<file path="src/rtl/mips_pkg.sv">
// ============================================================================
// mips_pkg : shared encodings and instruction field positions for the
//            multi-cycle MIPS control unit and datapath.
// Revision  : 1.0
// ============================================================================
`default_nettype none

package mips_pkg;

  localparam logic [2:0] ALU_ADD = 3'b010;
  localparam logic [2:0] ALU_SUB = 3'b110;
  localparam logic [2:0] ALU_AND = 3'b000;
  localparam logic [2:0] ALU_OR  = 3'b001;
  localparam logic [2:0] ALU_SLT = 3'b111;

  localparam logic [1:0] PCSRC_ALU     = 2'b00;
  localparam logic [1:0] PCSRC_ALUOUT  = 2'b01;
  localparam logic [1:0] PCSRC_JUMP    = 2'b10;
  localparam logic [1:0] PCSRC_ALU_ALT = 2'b11;

  localparam logic [1:0] SRCB_REG     = 2'b00;
  localparam logic [1:0] SRCB_FOUR    = 2'b01;
  localparam logic [1:0] SRCB_IMM     = 2'b10;
  localparam logic [1:0] SRCB_IMM_SH2 = 2'b11;

  localparam int OP_HI    = 31;
  localparam int OP_LO    = 26;
  localparam int RS_HI    = 25;
  localparam int RS_LO    = 21;
  localparam int RT_HI    = 20;
  localparam int RT_LO    = 16;
  localparam int RD_HI    = 15;
  localparam int RD_LO    = 11;
  localparam int FUNCT_HI = 5;
  localparam int FUNCT_LO = 0;
  localparam int IMM_HI   = 15;
  localparam int JADDR_HI = 25;

  // Unsupported control codes yield zero rather than an arbitrary result.
  function automatic logic [31:0] alu_op(input logic [31:0] a, input logic [31:0] b,
                                         input logic [2:0] ctl);
    logic [31:0] res;
    res = '0;
    case (ctl)
      ALU_ADD: res = a + b;
      ALU_SUB: res = a - b;
      ALU_AND: res = a & b;
      ALU_OR:  res = a | b;
      ALU_SLT: res = ($signed(a) < $signed(b)) ? 32'h1 : 32'h0;
      default: res = '0;
    endcase
    return res;
  endfunction

endpackage

`default_nettype wire

</file>
<file path="src/rtl/mc_datapath_regfile.sv">
// ============================================================================
// regfile : 32 x 32 register file, two combinational read ports, one write
//           port, register 0 hard-wired to zero, asynchronous clear.
// Revision : 1.0
// ============================================================================
`default_nettype none

module regfile
  import mips_pkg::*;
#(
  parameter int WIDTH = 32
) (
  input  logic             clk,
  input  logic             reset,
  input  logic [4:0]       ra1,
  input  logic [4:0]       ra2,
  input  logic [4:0]       wa,
  input  logic             we,
  input  logic [WIDTH-1:0] wd,
  output logic [WIDTH-1:0] rd1,
  output logic [WIDTH-1:0] rd2
);

  logic [WIDTH-1:0] r_regs [32];

  always_ff @(posedge clk or posedge reset) begin
    if (reset) begin
      for (int i = 0; i < 32; i++) r_regs[i] <= '0;
    end else if (we && (wa != 5'd0)) begin
      r_regs[wa] <= wd;
    end
  end

  // No write bypass: a same-cycle read sees the pre-write contents.
  assign rd1 = (ra1 == 5'd0) ? '0 : r_regs[ra1];
  assign rd2 = (ra2 == 5'd0) ? '0 : r_regs[ra2];

endmodule

`default_nettype wire

</file>
<file path="src/rtl/mc_datapath.sv">
// ============================================================================
// mc_datapath : multi-cycle MIPS datapath holding PC, IR, MDR, A, B, ALUOut
//               and the register file; executes control-unit micro-ops.
// Revision    : 1.0
// ============================================================================
`default_nettype none

module mc_datapath
  import mips_pkg::*;
#(
  parameter int                WIDTH    = 32,
  parameter logic [WIDTH-1:0]  RESET_PC = '0
) (
  input  logic             clk,
  input  logic             reset,
  input  logic             MemtoReg,
  input  logic             RegDst,
  input  logic             IorD,
  input  logic             ALUSrcA,
  input  logic [1:0]       PCSrc,
  input  logic [1:0]       ALUSrcB,
  input  logic             IRWrite,
  input  logic             RegWrite,
  input  logic             PCEn,
  input  logic [2:0]       ALUControl,
  input  logic [WIDTH-1:0] ReadData,
  output logic [WIDTH-1:0] Adr,
  output logic [WIDTH-1:0] WriteData,
  output logic [5:0]       OPCode,
  output logic [5:0]       Funct,
  output logic             Zero
);

  logic [WIDTH-1:0] r_pc, r_ir, r_data, r_a, r_b, r_aluout;
  logic [WIDTH-1:0] w_rd1, w_rd2, w_wd, w_sign_imm, w_jump;
  logic [WIDTH-1:0] w_src_a, w_src_b, w_alu_result, w_pc_next;
  logic [4:0]       w_wa;

  assign w_wa       = RegDst ? r_ir[RD_HI:RD_LO] : r_ir[RT_HI:RT_LO];
  assign w_wd       = MemtoReg ? r_data : r_aluout;
  assign w_sign_imm = {{16{r_ir[IMM_HI]}}, r_ir[IMM_HI:0]};
  assign w_jump     = {r_pc[31:28], r_ir[JADDR_HI:0], 2'b00};

  regfile #(.WIDTH(WIDTH)) u_regfile (
    .clk   (clk),
    .reset (reset),
    .ra1   (r_ir[RS_HI:RS_LO]),
    .ra2   (r_ir[RT_HI:RT_LO]),
    .wa    (w_wa),
    .we    (RegWrite),
    .wd    (w_wd),
    .rd1   (w_rd1),
    .rd2   (w_rd2)
  );

  always_comb begin
    w_src_a = ALUSrcA ? r_a : r_pc;
    case (ALUSrcB)
      SRCB_REG:  w_src_b = r_b;
      SRCB_FOUR: w_src_b = 32'd4;
      SRCB_IMM:  w_src_b = w_sign_imm;
      default:   w_src_b = {w_sign_imm[WIDTH-3:0], 2'b00};
    endcase
    w_alu_result = alu_op(w_src_a, w_src_b, ALUControl);
    case (PCSrc)
      PCSRC_ALUOUT: w_pc_next = r_aluout;
      PCSRC_JUMP:   w_pc_next = w_jump;
      default:      w_pc_next = w_alu_result;
    endcase
  end

  always_ff @(posedge clk or posedge reset) begin
    if (reset) begin
      r_pc     <= RESET_PC;
      r_ir     <= '0;
      r_data   <= '0;
      r_a      <= '0;
      r_b      <= '0;
      r_aluout <= '0;
    end else begin
      if (PCEn)    r_pc <= w_pc_next;
      if (IRWrite) r_ir <= ReadData;
      r_data   <= ReadData;
      r_a      <= w_rd1;
      r_b      <= w_rd2;
      r_aluout <= w_alu_result;
    end
  end

  assign Adr       = IorD ? r_aluout : r_pc;
  assign WriteData = r_b;
  assign OPCode    = r_ir[OP_HI:OP_LO];
  assign Funct     = r_ir[FUNCT_HI:FUNCT_LO];
  assign Zero      = (w_alu_result == '0);

endmodule

`default_nettype wire
</file>
<file path="config.mk">
export PLATFORM = asap7
export DESIGN_NAME = mc_datapath
export DESIGN_NICKNAME = d
export VERILOG_FILES = /design/src/rtl/mips_pkg.sv /design/src/rtl/mc_datapath_regfile.sv /design/src/rtl/mc_datapath.sv
export SDC_FILE = /design/constraint.sdc
export NUM_CORES = 2
export LEC_CHECK = 0
export ABC_CLOCK_PERIOD_IN_PS = 2450
export BUFFER_PORTS_ARGS = -buffer_cell BUFx2_ASAP7_75t_R
export CORE_AREA = 0.5 0.5 43 43.2
export CORNER = BC
export DETAILED_ROUTE_END_ITERATION = 16
export DIE_AREA = 0 0 43.5 43.7
export GPL_ROUTABILITY_DRIVEN = 1
export GPL_TIMING_DRIVEN = 0
export PLACE_DENSITY = 0.83
export SYNTH_ARGS = -nofsm -noshare
export SYNTH_HDL_FRONTEND = slang
export SYNTH_HIERARCHICAL = 1
export SYNTH_MINIMUM_KEEP_SIZE = 0
export SYNTH_SLANG_ARGS = --single-unit
</file>
<file path="constraint.sdc">
# times in ps, capacitances in fF
create_clock -name clk -period 2450 [get_ports clk]
set_clock_uncertainty 5 [all_clocks]
set_input_delay 367.5 -clock clk [delete_from_list [all_inputs] [get_ports clk]]
set_output_delay 367.5 -clock clk [all_outputs]
set_load 5 [all_outputs]
</file>
==> impl_metrics.tcl <==
set metrics [dict create \
    outcome "completed" \
    period_share_pct 49.8 \
    wl_m3_um 19300 \
    cts_tree "built" \
    htree_levels 2 \
    critPathRequiredTime_ps 2078 \
    post_cts_resized 0 \
    ys.flop_type "DFFASRHQNx1" \
    postSynthCellCount 8551 \
    worst_slack_ps 1230 \
    io_buffers 121 \
    maxSlewViolCount 0 \
    slowest_delay_ps 35 \
    dieArea_um2 1900 \
    die_h_um 43.7 \
    hp-start "r_pc[29]" \
    cp_max_fo 10 \
    yosysUniqueCellTypes 57 \
    cp-end-kind "output port" \
    max_freq_mhz 820 \
    ys_seq_area_share_pct 39.1 \
    place_ws_ps 1240 \
    grt_max_degree 64 \
    clk_pin_slew_ps 16 \
    postRouteAntennaNets 0 \
    num_io_pins 125 \
    cp_cell_sequence "BUFx2, BUFx2, BUFx3, OA21x2, INVx1, NAND2x1, FAx1, FAx1, AO221x1, AO31x2, OA21x2, NOR2x1, XNOR2x2, AOI221x1, AND5x1, AND5x1, AND5x1, AND4x2, BUFx2" \
    yosysWarnings 33 \
    cp_slowest_cell "AND5x1" \
    wl_per_cell_um 4.69 \
    via_per_inst 10.2 \
    fp-row-count 158 \
    routed_wirelength_um 48700 \
    area_growth_syn_to_layout_pct 9.88 \
    slew_headroom_pct 47.0 \
    clk_path_buf_depth 3 \
    synthSimpleGateAreaFrac_pct 19.8 \
    synthAdderAreaFrac_pct 0.671 \
    r2r_start "r_ir[0]" \
    core_area_um2 1810 \
    power_leakage_nw 686 \
    syn_area_um2 1150 \
    powerDensity_nw_per_um2 2870 \
    synth_area_leaders "DFFASRHQNx1 39%, NAND2x1 13%, OA21x2 12%, OA211x2 6.7%, BUFx2 4.7%" \
    crit_start "ALUSrcA" \
    crit_family "simple AND/OR/NAND/NOR gates" \
    drt-initial-drc-count 4793 \
    ys_top_cells_by_count "1648 x NAND2x1, 1357 x OA21x2, 1184 x DFFASRHQNx1, 733 x BUFx2, 660 x OA211x2" \
    yosys.area.top_type "DFFASRHQNx1" \
    ys_seq_elements 1184 \
    drt-pass1-iter-count 6 \
    wl_m2_um 10100 \
    hold_class "flip-flop to flip-flop" \
    wl_m4_um 12600 \
    cts_buffers 61 \
    place_hpwl_um 37300 \
    cp.arrival_ps 848 \
    vdd_drop_max_v 0.00161 \
    rsz0062_at_grt "false" \
    gp_congestion 0.820 \
    syn_avg_cell_area_um2 0.134 \
    criticalPathCategory "input port to output port" \
    overflow 0 \
    maxCapViolCount 0 \
    synth_compound_gate_area_share_pct 31.8 \
    die_w_um 43.5 \
    cts_sinks 1184 \
    cts_hold_buf 0 \
    worstMarginPinSlew_ps 170 \
    cts_root_buf "BUFx16f" \
    hold_viol_final 0 \
    grt_pass1_wl_um 63500 \
    synthXorXnorAreaFrac_pct 0.676 \
    holdWs_ps 36.8 \
    start_kind "input port" \
    synth_top_area_share_pct 39.1 \
    start_util_pct 63.4 \
    fin_crit_ps 1220 \
    ys_async_sr_fraction_pct 100 \
    clock_latency_ps 91 \
    vias 106155 \
    path_buf_inv 5 \
    post-cts-setup-buffer-count 0 \
    grt_pass1_vias 84540 \
    finalSetupViolations 0 \
    fillCellCount 9244 \
    drc 0 \
    synth.most_common_cell "NAND2x1" \
    drive_above_1_share_pct 37.5 \
    n_antenna_cell 0 \
    synth_comb_area_leader "compound AO/OA/AOI/OAI gates" \
    gr-usage-all-layers_pct 29.4 \
    fin_nets 9989 \
    power_mw 3.62 \
]
power by group:
part	internal, mW	switching, mW
clock	0.374	0.288
sequential	1.07	0.266
combinational	0.812	0.810
state kept, by name, indices dropped and copies added (netlist names):
name	flops
WriteData	32
r_a	32
r_aluout	32
r_data	32
r_ir	32
r_pc	32
u_regfile/r_regs	992
per-layer routing:
metal  global-route usage, %  part of all wire, %
M7                     0.151                 0.14
M6                      1.36                  2.4
M5                      18.1                   11
M4                      24.5                   26
M3                      50.1                   40
M2                      55.0                   21
kinds of logic after synthesis:
logic type / after synthesis
AO/OA/AOI/OAI: 3228
flip-flops: 1184
AND/OR/NAND/NOR: 2557
buffers and inverters: 1475
adder cells (fa/ha/maj): 57
other: 2
XOR/XNOR: 48
cells in the final DEF, fill, tap and decap left out, drive strengths merged, types with 7 or more instances in the layout:
cell,count
AND4,15
OA21,1357
OA221,22
NOR2,65
MAJ,54
AND2,342
AND5,10
BUF,1045
OA211,660
AO21,602
AO22,26
NAND2,1652
OR4,48
AOI221,68
OA22,14
AOI22,34
AND3,122
DFFASRHQN,1184
NAND3,8
AOI211,22
OA31,28
AO33,11
AO211,12
NOR3,11
OR2,55
AO31,33
AO32,20
INV,680
OAI21,46
AO221,155
AOI21,104
OR3,229
TIEHI,1184
XOR2,7
XNOR2,41
CKINVDC,7
per-stage QoR:
step / TNS, ps / area, um^2 / utilization, % / instances
6_report: 0 / 1260 / 69.6 / 10386
5_1_grt: 0 / 1260 / 69.6 / 10386
4_1_cts: 0 / 1260 / 69.6 / 10386
3_5_place_dp: 0 / 1230 / 67.7 / 10271
3_3_place_gp: -335378 / 1220 / 67.3 / 10250
2_1_floorplan: 0 / 1200 / - / 9733
final timing paths:
check | endpoint | slack [ps] | cells after the start
setup / recovery | Zero | 1230 | 19
hold / removal | r_pc[29] | 37 | 1
setup reg to reg | r_pc[30] | 2013 | 16
hold reg to reg | r_pc[29] | 37 | 1
max in group asynchronous | u_regfile/r_regs[746] | 1830 | 7
min in group asynchronous | r_ir[5] | 293 | 2
final cells by class:
type | instances | area (um^2) | share of cell area (%)
multi-input cells | 5890 | 607 | 48.1
flip-flops and latches | 1184 | 449 | 35.6
plain buffers | 826 | 62.9 | 4.99
tie cells | 1184 | 51.8 | 4.11
clock buffers | 77 | 29.4 | 2.33
inverters | 649 | 28.6 | 2.27
repair buffers | 142 | 15.6 | 1.23
well taps | 396 | 11.5 | 0.916
clock inverters | 38 | 5.09 | 0.404
Note: power is estimated with default switching activity, not from simulation.
